===== config.mk =====
export PLATFORM = ihp-sg13g2
export DESIGN_NAME = seq_multiply
export DESIGN_NICKNAME = d
export VERILOG_FILES = /design/src/rtl/seq_multiply.sv
export SDC_FILE = /design/constraint.sdc
export NUM_CORES = 1
export LEC_CHECK = 0
export ABC_AREA = 1
export BUFFER_PORTS_ARGS = -buffer_cell sg13g2_buf_2
export CAP_MARGIN = 25
export CELL_PAD_IN_SITES_DETAIL_PLACEMENT = 1
export CELL_PAD_IN_SITES_GLOBAL_PLACEMENT = 2
export CORE_ASPECT_RATIO = 0.9
export CORE_MARGIN = 20
export CORE_UTILIZATION = 34
export DETAILED_ROUTE_END_ITERATION = 8
export HOLD_SLACK_MARGIN = 0.08
export PLACE_DENSITY_LB_ADDON = 0.1
export SYNTH_ARGS = -nofsm -noshare
export SYNTH_HDL_FRONTEND = slang
export SYNTH_SLANG_ARGS = --single-unit

===== constraint.sdc =====
create_clock -name clk -period 1.5 [get_ports clk]
set_input_delay 0.3 -clock clk [delete_from_list [all_inputs] [get_ports clk]]
set_output_delay 0.3 -clock clk [all_outputs]
set_load 0.1 [all_outputs]

===== src/rtl/seq_multiply.sv =====
// Iterative shift-and-add unsigned multiplier, one multiplier bit per clock.
// Optional early completion when the remaining multiplier bits are zero: define MULT_EARLY_DONE_EN.
module seq_multiply #(
  parameter int WIDTH = 8
) (
  input  logic                 clk,
  input  logic                 rst,
  input  logic                 start,
  input  logic [WIDTH-1:0]     inp1,
  input  logic [WIDTH-1:0]     inp2,
  output logic [2*WIDTH-1:0]   prod,
  output logic                 rdy
);

  localparam int CW = $clog2(WIDTH + 1);

  typedef enum logic [1:0] {IDLE, BUSY, DONE} state_t;

  state_t             state, next_state;
  logic [2*WIDTH-1:0] mcand;
  logic [2*WIDTH-1:0] acc;
  logic [WIDTH-1:0]   mplier;
  logic [CW-1:0]      count;
  logic               last;
  logic               load;
  logic               step;
  logic               finish;

  // BUSY spends one extra edge after the final iteration to publish the result.
`ifdef MULT_EARLY_DONE_EN
  assign last = (count == CW'(WIDTH)) || ((count != '0) && (mplier == '0));
`else
  assign last = (count == CW'(WIDTH));
`endif

  always_ff @(posedge clk) begin
    if (rst) state <= IDLE;
    else     state <= next_state;
  end

  always_comb begin
    next_state = state;
    unique case (state)
      IDLE:    if (start)  next_state = BUSY;
      BUSY:    if (last)   next_state = DONE;
      DONE:    if (!start) next_state = IDLE;
      default: next_state = IDLE;
    endcase
  end

  always_comb begin
    load   = 1'b0;
    step   = 1'b0;
    finish = 1'b0;
    unique case (state)
      IDLE:    load = start;
      BUSY: begin
        step   = !last;
        finish = last;
      end
      default: ;
    endcase
  end

  always_ff @(posedge clk) begin
    if (rst) begin
      mcand  <= '0;
      mplier <= '0;
      acc    <= '0;
      count  <= '0;
      prod   <= '0;
      rdy    <= 1'b0;
    end else begin
      if (load) begin
        mcand  <= {{WIDTH{1'b0}}, inp1};
        mplier <= inp2;
        acc    <= '0;
        count  <= '0;
      end else if (step) begin
        // The multiplicand shifts left in step with the counter, so acc += inp1 << count.
        if (mplier[0]) acc <= acc + mcand;
        mcand  <= mcand << 1;
        mplier <= mplier >> 1;
        count  <= count + CW'(1);
      end
      if (finish) prod <= acc;
      rdy <= (next_state == DONE);
    end
  end

endmodule


# [Word level (Yosys, flattened, before mapping)]
# Cells that the tools add are included.
# W data, S select, Z words.
[totals] mem_count=0 word_cells=30 mem_bits_rw=0 register_bits=63 romBits=0 in_bits=19 output_inout_bits=17 latchBits=0
[op_classes] n_mul=0 n_mux=11 add_sub_neg=2 n_reduce_logical=5 n_bitwise=0 div=0 n_lt_le_gt_ge=0 n_eq_ne=4 shifts=0
[op_table] cell="$mux W8" count=4
[op_table] cell="$add A16 B16 Y16" count=1
[op_table] cell="$mux W2" count=3
[op_table] cell="$pmux W2 S3" count=1
[op_table] cell="$add A4 B1 Y4 const B" count=1
[op_table] cell="$eq A2 B2 Y1 const B" count=2
[op_table] cell="$eq A4 B4 Y1 const B" count=1
[op_table] cell="$mux W1" count=3
[op_table] cell="$eq A2 B1 Y1 const B" count=1
[op_table] cell="$logic_not A2 Y1" count=1
[op_table] cell="$reduce_and A2 Y1" count=1
[op_table] cell="$reduce_bool A2 Y1" count=1
[op_table] cell="$reduce_or A2 Y1" count=1
[op_table] cell="$logic_not A1 Y1" count=1

# [Longest topological paths before layout]
# Gate-level depths: netlist of run 1.
[logic_depth] word_depth=5 ltp_mapped=21 mapped_depth_nobuf=21

# [Worst setup path before layout of run 1]
# OpenSTA, ideal clock, no wires.
[synth_path] path_type="register to register" start="register state[1]" end="register mplier[1]" t_arrival_ns=1.332 period_less_slack_ns=1.458 setup_time_ns=0.126 n_path_buf=2 setup_slack_ns=0.042 path_stages_with_launch=8 path_cell_list="dfrbpq_1 nor2_1 nor2b_1 buf_1 nor2_1 buf_1 nand2_1 a21oi_1"
[synth_between] elab_chain_cells=3 elab_cells_between_ends=6 cone_classes="eq/ne (1); mux (3); reduce/logical (2)"
[synth_rtl] element="from (decl)" line="19" text="state_t state, next_state;"
[synth_rtl] element="from (signal assigned)" line="38" text="else state <= next_state;"
[synth_rtl] element="$eq A2 B1 Y1 / $logic_not A2 Y1 (equally long branches)" line="55" text="unique case (state)"
[synth_rtl] element="$mux W1" line="55"
[synth_rtl] element="$reduce_bool A2 Y1 (no source line) / $mux W8 (equally long branches)"
[synth_rtl] element="to (signal assigned)" line="76" text="mplier <= inp2;"
[synth_rtl] element="to (signal assigned)" line="83" text="mplier <= mplier >> 1;"
[synth_rtl] element="to (decl)" line="22" text="logic [WIDTH-1:0] mplier;"
# Parallel ways exist; a longest one is shown, timed or not.
# A chain may end at the register's enable or synchronous reset.

# [Final worst setup path of run 1]
[layout_path] start="register acc[0]" end="register acc[15]"
[layout_between] elab_chain_cells=1
[layout_rtl] element="from (decl)" line="21" text="logic [2*WIDTH-1:0] acc;"
[layout_rtl] element="from (signal assigned)" line="81" text="if (mplier[0]) acc <= acc + mcand;"
[layout_rtl] element="$add A16 B16 Y16" line="81"
# Every way passes these cells.

==> flow_metrics.env, run 1 <==
export IMPL_fmax_ghz=0.6815
export IMPL_violations="fanout limit"
export IMPL_drcViolationCount=0
export IMPL_design_area_um2=7368
export IMPL_status="finished, violations left"
export IMPL_drt_pass1_iterations=4
export IMPL_wire_per_inst_um=19.75
export IMPL_finalHoldViolations=0
export IMPL_nets=560
export IMPL_die_y_um=164.8
export IMPL_grt_pass1_vias=3010
export IMPL_fin_crit_sh_pct=97.83
export IMPL_synth_warnings=1
export IMPL_grt_pass1_wl_um=17540
export IMPL_antenna_found_initial=0
export IMPL_die_area_um2=29430
export IMPL_cts_hold_buf=0
export IMPL_ioPinCount=36
export IMPL_drt_iter0_markers=75
export IMPL_metal2_length_um=5379
export IMPL_startpoint_type="flip-flop"
export IMPL_ys_seq_area_share_pct=51.66
export IMPL_synthCells=392
export IMPL_die_x_um=178.6
export IMPL_crit_fanout=2
export IMPL_n_antenna_cell=0
export IMPL_worst_pin_slew_ns=0.2459
export IMPL_cts_made_buffers=17
export IMPL_vias_per_cell=5.079
export IMPL_port_buffers=35
export IMPL_multi_input_area_um2=2446
export IMPL_crit_path_frequent_cell="nand2_2"
export IMPL_power_density_nw_per_um2=522.1
export IMPL_synthFlopType="dfrbpq_1"
export IMPL_register_area_um2=3043
export IMPL_cap_violations=0
export IMPL_vias=2748
export IMPL_maxSlewViolCount=0
export IMPL_metal3_length_um=5257
export IMPL_drv_fanout=1
export IMPL_cts_htree_levels=4
export IMPL_yosysUniqueCellTypes=22
export IMPL_crit_path_max_incr_delay_ns=0.19
export IMPL_clock_path_buffers=2
export IMPL_crit_chain="nand2_2, o21ai_1, nand2_1, nand2_2, nand2_2, nand3_1, nand3_1, nand2_1, nand3_1, nand2_2, nand2_2, nand2_2, nand2_2, nand2_2, nand2_2, nand2_2, nand3_1, nand2_2, nor2b_1, nor2b_1"
export IMPL_setup_viol=0
export IMPL_path_clk_slew_ns=0.03
export IMPL_rows=32
export IMPL_synth_top_cell_by_area="dfrbpq_1"
export IMPL_leakage_nw=566.9
export IMPL_drive_gt1_share_pct=15.34
export IMPL_skew_ns=0.007586
export IMPL_ant_nets=0
export IMPL_gp_congestion=0.4823
export IMPL_synth_top_cell_area_share_pct=51.66
export IMPL_clkSinkCount=62
export IMPL_crit_type="reg -> reg"
export IMPL_place_area_um2=6895
export IMPL_synthTopCellsByArea="dfrbpq_1 (52%), a21oi_1 (9.6%), o21ai_1 (6.5%), nand2_1 (6.2%), inv_1 (4.4%)"
export IMPL_grt_max_degree=17
export IMPL_crit_path_top_delay_cell="dfrbpq_2"
export IMPL_coreArea_um2=16720
export IMPL_cts_tree="built"
export IMPL_dpl_hpwl_um=8553
export IMPL_rsz0062_at_grt="yes"
export IMPL_relSlewSlack_pct=90.19
export IMPL_fin_crit_ns=1.467
export IMPL_syn_cell_area_um2=5880
export IMPL_critPathCaptureType="flip-flop"
export IMPL_area_growth_pct=25.30
export IMPL_n_tap_cell=0
export IMPL_finalWirelength_um=10680
export IMPL_syn_area_per_cell_um2=15.00
export IMPL_ys_ff_latch=62
export IMPL_hold_class="in -> reg"
export IMPL_start_util_pct=35.17
export IMPL_track_usage_pct=5.268
export IMPL_crit_required_ns=1.71
export IMPL_grt_ovfl_total=0
export IMPL_power_mw=3.847
export IMPL_root_buffer="buf_4"
export IMPL_vdd_drop_max_mv=8.798
export IMPL_wl_metal4_um=47
export IMPL_critPathArrivalTime_ns=1.67
export IMPL_clock_latency_ns=0.33
export IMPL_fill_cells=1213
kinds of logic after synthesis:
family	count (synthesis)	synth area share (%)
DFF	62	51.66
xor gates and xnor gates	17	4.197
and+or+nand+nor	125	18.14
buffers and inverters	67	6.881
other	1	0.1234
AOI/OAI and AO/OA	120	19.00
synth_stat cells (7+ instances only):
| library cell | instances |
|---|---|
| a21oi_1 | 62 |
| inv_1 | 47 |
| a22oi_1 | 16 |
| nor2b_1 | 12 |
| nand3_1 | 7 |
| xnor2_1 | 9 |
| dfrbpq_1 | 62 |
| nand2b_1 | 7 |
| nand2_1 | 50 |
| buf_1 | 18 |
| xor2_1 | 8 |
| o21ai_1 | 42 |
| nand2_2 | 15 |
| nor2_1 | 21 |
worst paths after layout:
check / from / end / slack (ns) / cells after the start
setup / recovery: acc[0] / acc[15] / 0.03 / 20
hold / removal: rst / state[1] / 0.15 / 2
setup reg to reg: acc[0] / acc[15] / 0.03 / 20
hold reg to reg: prod[13] / prod[13] / 0.28 / 2
cell usage in the layout (no fill, tap or decap), drive strengths merged:
| master | n |
|---|---|
| nand2b | 9 |
| nand3 | 7 |
| or2 | 1 |
| nor3 | 3 |
| xnor2 | 9 |
| dfrbpq | 62 |
| a22oi | 16 |
| o21ai | 42 |
| buf | 104 |
| inv | 51 |
| a21oi | 62 |
| nor2b | 12 |
| nand2 | 65 |
| nor2 | 21 |
| nor4 | 1 |
| xor2 | 8 |
| nand3b | 6 |
| tiehi | 62 |
layout make-up:
cell class                 count  share of cell area, %
tie                           62                  6.107
timing repair buffer          87                  10.22
sequential                    62                  41.30
inverter                      49                  3.718
clock buffer                  17                  5.319
multi-input combinational    262                  33.19
clock inverter                 2                 0.1477
state kept, by name, indices dropped and copies added, names as in the netlist:
signal  flops
acc        16
mcand      16
prod       16
mplier      8
count       4
state       2
worst max-delay path: cells and delay by family, from the launching register on:
family | cells | cell delay, ns
flip-flops | 1 | 0.19
AO/OA/AOI/OAI | 1 | 0.12
AND/OR/NAND/NOR | 19 | 1.05
where the power goes:
group	internal, mW	switching, mW
registers	2.30	0.0237
logic	0.101	0.144
clock network	0.805	0.474
per-layer routing:
| layer | track usage (%) | share of wire, % | up-vias |
|---|---|---|---|
| Metal1 | - | - | 1574 |
| Metal2 | 11.94 | 50 | 1169 |
| Metal3 | 9.390 | 49 | 5 |
| Metal4 | 0 | 0.44 | 0 |
| Metal5 | 0 | 0 | - |
metrics by stage:
step	setup TNS [ns]	setup WS (ns)	util (%)	cells	hold slack, ns
detailed placement	-0.05276	-0.03520	41.23	515	0.2804
global placement	0	0.02197	41.23	515	0.2772
finish	0	0.03258	44.06	541	0.1484
floorplan	0	0.04150	-	453	0.2788
global route	-0.3502	-0.1268	44.06	541	0.1367
CTS	0	0.002622	44.04	542	0.1458
timing repair:
action	in CTS	in global routing
pin swaps	2	2
gates resized for setup	4	3
setup endpoints to repair	2	5
setup buffers	8	3
No activity file was read; power rests on OpenSTA's default activity.
==> run 2, diff against run 1 <==
--- a/config.mk
+++ b/config.mk
@@ -7,7 +7,7 @@
 export LEC_CHECK = 0
 export ABC_AREA = 1
 export BUFFER_PORTS_ARGS = -buffer_cell sg13g2_buf_2
-export CAP_MARGIN = 25
+export CAP_MARGIN = 20
 export CELL_PAD_IN_SITES_DETAIL_PLACEMENT = 1
 export CELL_PAD_IN_SITES_GLOBAL_PLACEMENT = 2
 export CORE_ASPECT_RATIO = 0.9
@@ -15,7 +15,9 @@
 export CORE_UTILIZATION = 34
 export DETAILED_ROUTE_END_ITERATION = 8
 export HOLD_SLACK_MARGIN = 0.08
+export MAX_ROUTING_LAYER = Metal4
 export PLACE_DENSITY_LB_ADDON = 0.1
+export SLEW_MARGIN = 20
 export SYNTH_ARGS = -nofsm -noshare
 export SYNTH_HDL_FRONTEND = slang
 export SYNTH_SLANG_ARGS = --single-unit
==> run 2 against run 1 <==
  * The run still ends with fanout limit unresolved
  * Register-to-register slack is essentially flat
  * Flip-flop and latch count is the same
  * Core utilization is essentially flat
  * Cell count is the same
  * Non-clock buffer count is the same
  * Global-route usage grew 2.1 points
  * Power is essentially flat
  * Critical path type unchanged
  * Via count grew 0.18%
  * Sequential share of layout area is essentially flat
  * Worst hold slack gained 0.0027 ns
  * Sequential power is essentially flat
==> flow_metrics.env, run 2 (synthesis gave the netlist of run 1 again) <==
export IMPL_n_antenna_cell=0
export IMPL_vdd_drop_max_mv=8.826
export IMPL_vias=2753
export IMPL_nets=560
export IMPL_utilization_pct=44.09
export IMPL_power_density_nw_per_um2=521.9
export IMPL_ant_nets=0
export IMPL_die_x_um=178.6
export IMPL_dpl_hpwl_um=8553
export IMPL_crit_path_top_delay_cell="dfrbpq_2"
export IMPL_wl_metal4_um=53
export IMPL_track_usage_pct=7.350
export IMPL_min_from="rst"
export IMPL_hold_class="in -> reg"
export IMPL_reg_top3="acc x16, mcand x16, prod x16"
export IMPL_dp_cells=515
export IMPL_mostFrequentLayoutCells="a21oi_1 (62), tiehi (62), dfrbpq_1 (59)"
export IMPL_crit_required_ns=1.70
export IMPL_finalWirelength_um=10700
export IMPL_whs_endpoint="mplier[0]"
export IMPL_top_layer_used="Metal4"
export IMPL_fill_cells=1212
export IMPL_critPathCaptureType="flip-flop"
export IMPL_maxSlewViolCount=0
export IMPL_startpoint_type="flip-flop"
export IMPL_violations="fanout limit"
export IMPL_grt_ovfl_total=0
export IMPL_metal2_length_um=5414
export IMPL_n_tap_cell=0
export IMPL_worst_slack_ns=0.02654
export IMPL_drv_fanout=1
export IMPL_gp_congestion=0.5934
export IMPL_clock_path_buffers=2
export IMPL_crit_type="reg -> reg"
export IMPL_crit_path_max_incr_delay_ns=0.19
export IMPL_drive_gt1_share_pct=15.53
export IMPL_cap_violations=0
export IMPL_r2r_end="acc[15]"
export IMPL_cts_tree="built"
export IMPL_clkSinkCount=62
export IMPL_cts_htree_levels=4
export IMPL_metal3_length_um=5233
export IMPL_fmax_ghz=0.6787
export IMPL_status="finished, violations left"
export IMPL_worst_r2r_path_depth=20
export IMPL_crit_family="simple AND/OR/NAND/NOR gates"
export IMPL_drt_iter0_markers=74
export IMPL_leakage_nw=567.0
export IMPL_vias_per_cell=5.089
export IMPL_clock_latency_ns=0.33
export IMPL_fin_crit_ns=1.473
export IMPL_setup_viol=0
export IMPL_dp_worst_setup_slack_ns=-0.03520
export IMPL_finalSetupTns_ns=0
export IMPL_antenna_found_initial=0
export IMPL_relSlewSlack_pct=90.64
export IMPL_crit_chain="nand2_2, o21ai_1, nand2_1, nand2_2, nand2_2, nand3_1, nand3_1, nand2_1, nand3_1, nand2_2, nand2_2, nand2_2, nand2_2, nand2_2, nand2_2, nand2_2, nand3_1, nand2_2, nor2b_1, nor2b_1"
export IMPL_grt_max_degree=17
export IMPL_fin_crit_sh_pct=98.23
export IMPL_worst_pin_slew_ns=0.2346
export IMPL_path_clk_slew_ns=0.03
export IMPL_grt_pass1_vias=3027
export IMPL_root_buffer="buf_4"
export IMPL_wire_per_inst_um=19.78
export IMPL_critPathArrivalTime_ns=1.68
export IMPL_area_growth_pct=25.36
export IMPL_reg2reg_slack_ns=0.03
export IMPL_layout_cells_non_filler=541
export IMPL_rows=32
export IMPL_coreArea_um2=16720
export IMPL_cts_made_buffers=17
export IMPL_port_buffers=35
export IMPL_die_y_um=164.8
export IMPL_drt_pass1_iterations=4
export IMPL_crit_path_frequent_cell="nand2_2"
export IMPL_worstSetupPathDepth=20
export IMPL_die_area_um2=29430
export IMPL_start_util_pct=35.17
export IMPL_skew_ns=0.005730
export IMPL_crit_buf_inv=0
export IMPL_reg2reg_from="acc[0]"
export IMPL_ioPinCount=36
export IMPL_hold_depth=2
export IMPL_drcViolationCount=0
export IMPL_rsz0062_at_grt="yes"
export IMPL_finalHoldViolations=0
export IMPL_grt_pass1_wl_um=17580
export IMPL_crit_fanout=2
-- run 2: changes by cell type in the layout (fill, tap and decap cells not counted) --
cell	before	now
nor2b_1	12	11
nor2b_2	0	1
-- run 2: metrics by stage --
step	hold slack, ns	area [µm²]	total power [mW]
6_report	0.1511	7372	3.848
3_5_place_dp	0.2804	6895	2.588
5_1_grt	0.1341	7372	4.001
3_3_place_gp	0.2772	6895	2.585
2_1_floorplan	0.2788	6323	2.494
4_1_cts	0.1458	7365	3.895
-- run 2: worst max-delay path by stage --
stage / start / end / slack, ns
after detailed placement: acc[0] / acc[15] / -0.04
final: acc[0] / acc[15] / 0.03
after floorplan: state[1] / mplier[1] / 0.04
after global placement: acc[0] / acc[15] / 0.02
after CTS: mcand[0] / acc[15] / 0.003
after global routing: acc[0] / acc[14] / -0.13
-- run 2: what timing repair did --
action                     in CTS  in global routing
setup buffers                   8                  3
pin swaps                       2                  2
hold buffers                    0                  0
gates resized for setup         4                  4
setup endpoints to repair       2                  6
-- run 2: metal layers --
| metal | track usage [%] | vias up |
|---|---|---|
| Metal1 | - | 1575 |
| Metal2 | 12.18 | 1172 |
| Metal3 | 9.270 | 6 |
| Metal4 | 0 | 0 |
| Metal5 | - | - |
-- run 2: where the power goes --
part	internal, mW	switching, mW	total, mW
sequential	2.30	0.0237	2.32
combinational	0.101	0.144	0.245
clock	0.805	0.473	1.28
-- run 2: cell type report --
cell class | count | area [µm²] | area share (%)
clock buffer | 17 | 391.9 | 5.316
clock inverter | 2 | 10.89 | 0.1477
inverter | 49 | 274.0 | 3.716
multi-input combinational | 262 | 2449 | 33.23
sequential | 62 | 3043 | 41.27
tie | 62 | 450.0 | 6.104
timing repair buffer | 87 | 753.0 | 10.21
-- run 2: worst register-to-register path, stage by stage (launching register included) --
cell and delay, ns:
dfrbpq_2 0.19, nand2_2 0.05, o21ai_1 0.12, nand2_1 0.08
nand2_2 0.04, nand2_2 0.05, nand3_1 0.05, nand3_1 0.10
nand2_1 0.07, nand3_1 0.09, nand2_2 0.05, nand2_2 0.05
nand2_2 0.04, nand2_2 0.05, nand2_2 0.04, nand2_2 0.05
nand2_2 0.04, nand3_1 0.09, nand2_2 0.05, nor2b_1 0.03
nor2b_1 0.05
==> run 3, diff against run 2 <==
--- a/config.mk
+++ b/config.mk
@@ -5,14 +5,13 @@
 export SDC_FILE = /design/constraint.sdc
 export NUM_CORES = 1
 export LEC_CHECK = 0
-export ABC_AREA = 1
 export BUFFER_PORTS_ARGS = -buffer_cell sg13g2_buf_2
 export CAP_MARGIN = 20
 export CELL_PAD_IN_SITES_DETAIL_PLACEMENT = 1
 export CELL_PAD_IN_SITES_GLOBAL_PLACEMENT = 2
 export CORE_ASPECT_RATIO = 0.9
 export CORE_MARGIN = 20
-export CORE_UTILIZATION = 34
+export CORE_UTILIZATION = 35
 export DETAILED_ROUTE_END_ITERATION = 8
 export HOLD_SLACK_MARGIN = 0.08
 export MAX_ROUTING_LAYER = Metal4
==> run 3 against run 2 <==
  * Synthesized cell count rose by 6.9%
  * Core utilization rose by 6.3 points
  * The run ends with fanout limit, setup timing unresolved
  * Clock power rose by 84%
  * Via count rose by 16%
  * First-iteration DRC count rose by 59%
  * Routed wire length rose by 24%
  * Cell count rose by 14%
  * Largest cell class is now multi-input gates
  * Combinational power fell by 8.2%
  * Clock-buffer cell count rose by 13
  * Non-clock buffer count rose by 42
  * Fmax fell by 12%
==> flow_metrics.env, run 3 <==
export IMPL_dpl_hpwl_um=9944
export IMPL_grt_ovfl_total=0
export IMPL_track_usage_pct=8.661
export IMPL_grt_pass1_vias=3488
export IMPL_yosysMostFrequentCell="nand2_1"
export IMPL_die_y_um=167.2
export IMPL_power_mw=4.883
export IMPL_yosysUniqueCellTypes=30
export IMPL_rsz0062_at_grt="yes"
export IMPL_synthFlopType="dfrbpq_1"
export IMPL_dp_worst_setup_slack_ns=-0.1807
export IMPL_fin_crit_sh_pct=112.1
export IMPL_gp_congestion=0.6052
export IMPL_vdd_drop_max_mv=11.59
export IMPL_setup_viol=8
export IMPL_ant_nets=0
export IMPL_path_clk_slew_ns=0.03
export IMPL_drv_fanout=1
export IMPL_wire_per_inst_um=21.41
export IMPL_crit_type="reg -> reg"
export IMPL_critPathCaptureType="flip-flop"
export IMPL_grt_max_degree=17
export IMPL_mostFrequentLayoutCell="nand2_1"
export IMPL_drt_iter0_markers=118
export IMPL_startpoint_type="flip-flop"
export IMPL_syn_cell_area_um2=6289
export IMPL_finalSetupTns_ns=-0.6368
export IMPL_grt_pass1_wl_um=21790
export IMPL_die_x_um=181.3
export IMPL_clock_latency_ns=0.30
export IMPL_reg_top3="acc x16, mcand x16, prod x16"
export IMPL_crit_required_ns=1.67
export IMPL_n_tap_cell=0
export IMPL_cts_htree_levels=4
export IMPL_antenna_found_initial=0
export IMPL_die_area_um2=30310
export IMPL_coreArea_um2=17070
export IMPL_synth_common_cells="nand2_1 (92), a21oi_1 (67), dfrbpq_1 (62)"
export IMPL_maxSlewViolCount=0
export IMPL_finalHoldViolations=0
export IMPL_port_buffers=35
export IMPL_n_antenna_cell=0
export IMPL_area_growth_pct=36.87
export IMPL_min_from="inp2[7]"
export IMPL_worst_slack_ns=-0.1820
export IMPL_vias_per_cell=5.146
export IMPL_power_density_nw_per_um2=567.3
export IMPL_vias=3180
export IMPL_finalWirelength_um=13230
export IMPL_rows=32
export IMPL_synthTopCellsByArea="dfrbpq_1 (48%), nand2_1 (11%), a21oi_1 (9.7%), nor2_1 (5.7%), xnor2_1 (4.4%)"
export IMPL_violations="fanout limit, setup timing"
export IMPL_clkSinkCount=62
export IMPL_relSlewSlack_pct=89.01
export IMPL_skew_ns=0.01438
export IMPL_synth_top_cell_area_share_pct=48.30
export IMPL_crit_path_top_delay_cell="a221oi_1"
export IMPL_critPathLaunch="acc[1]"
export IMPL_leakage_nw=517.6
export IMPL_hold_class="in -> reg"
export IMPL_crit_chain="or2_1, buf_2, a221oi_1, nor4_2, o21ai_1, nand3_1, buf_2, a21oi_2, xor2_1, o21ai_1, a21oi_2"
export IMPL_reg2reg_from="acc[1]"
export IMPL_cts_made_buffers=17
export IMPL_crit_path_max_incr_delay_ns=0.19
export IMPL_critPathArrivalTime_ns=1.86
export IMPL_fin_crit_ns=1.682
export IMPL_synth_warnings=1
export IMPL_start_util_pct=36.84
export IMPL_cts_hold_buf=0
export IMPL_cap_violations=0
export IMPL_synth_top_cell_by_area="dfrbpq_1"
export IMPL_clock_path_buffers=2
export IMPL_status="finished, violations left"
export IMPL_synthCells=419
export IMPL_drive_gt1_share_pct=17.31
export IMPL_syn_area_per_cell_um2=15.01
export IMPL_cts_tree="built"
export IMPL_ys_ff_latch=62
export IMPL_drcViolationCount=0
export IMPL_root_buffer="buf_8"
export IMPL_drt_pass1_iterations=4
export IMPL_mostFrequentLayoutCells="nand2_1 (89), buf_1 (84), a21oi_1 (63)"
export IMPL_layout_cells_non_filler=618
export IMPL_ioPinCount=36
export IMPL_nets=624
export IMPL_worst_pin_slew_ns=0.2756
export IMPL_dp_cells=571
export IMPL_ys_seq_area_share_pct=48.30
export IMPL_crit_fanout=3
export IMPL_utilization_pct=50.43
export IMPL_fmax_ghz=0.5945
run 3: repair_timing:
action,4_1_cts,5_1_grt
setup endpoints to repair,8,10
resized for setup,17,13
setup buffers,10,11
pin swaps,17,21
run 3: path summary, 6_finish.rpt:
kind / end / slack (ns) / depth (start not counted)
min: mplier[7] / 0.18 / 3
max: acc[6] / -0.18 / 11
max reg2reg: acc[6] / -0.18 / 11
min reg2reg: prod[8] / 0.29 / 2
run 3: logic make-up after synthesis:
logic type | share of synthesized area, %
flip-flops | 48.30
AND/OR/NAND/NOR | 25.56
AO/OA/AOI/OAI | 15.52
buffers and inverters | 3.866
multiplexers | 0.8656
XOR/XNOR | 5.770
other | 0.1154
run 3: report_power, final:
part	internal, mW	total [mW]	switching [mW]
Combinational	0.0887	0.225	0.136
Clock	1.69	2.36	0.666
Sequential	2.28	2.30	0.0151
run 3: routing by layer:
metal,track usage (%),wire (µm)
Metal2,16.28,7539
Metal3,9.402,5553
Metal4,0.07367,137
Metal5,-,0
run 3: layout make-up:
| cell class | instances | area, µm² |
|---|---|---|
| multi-input cells | 326 | 3097 |
| flip-flops and latches | 62 | 3052 |
| tie cells | 62 | 450.0 |
| clock buffers | 30 | 843.7 |
| fillers | 1218 | 8462 |
| clock inverters | 2 | 10.89 |
| repair buffers | 129 | 1116 |
| inverters | 7 | 38.10 |
run 3: through the flow:
stage | hold slack (ns) | area, µm²
after floorplan | 0.2812 | 6741
after global placement | 0.2866 | 7508
after detailed placement | 0.2896 | 7508
after CTS | 0.1599 | 8508
after global routing | 0.1666 | 8608
final | 0.1824 | 8608
run 3: worst max-delay path: cells and delay by family (launching register included):
kind                      cells  cell delay (ns)
buffers and inverters         2             0.20
AOI/OAI and AO/OA             5             0.64
xor gates and xnor gates      1             0.16
DFF                           1             0.18
and+or+nand+nor               3             0.36
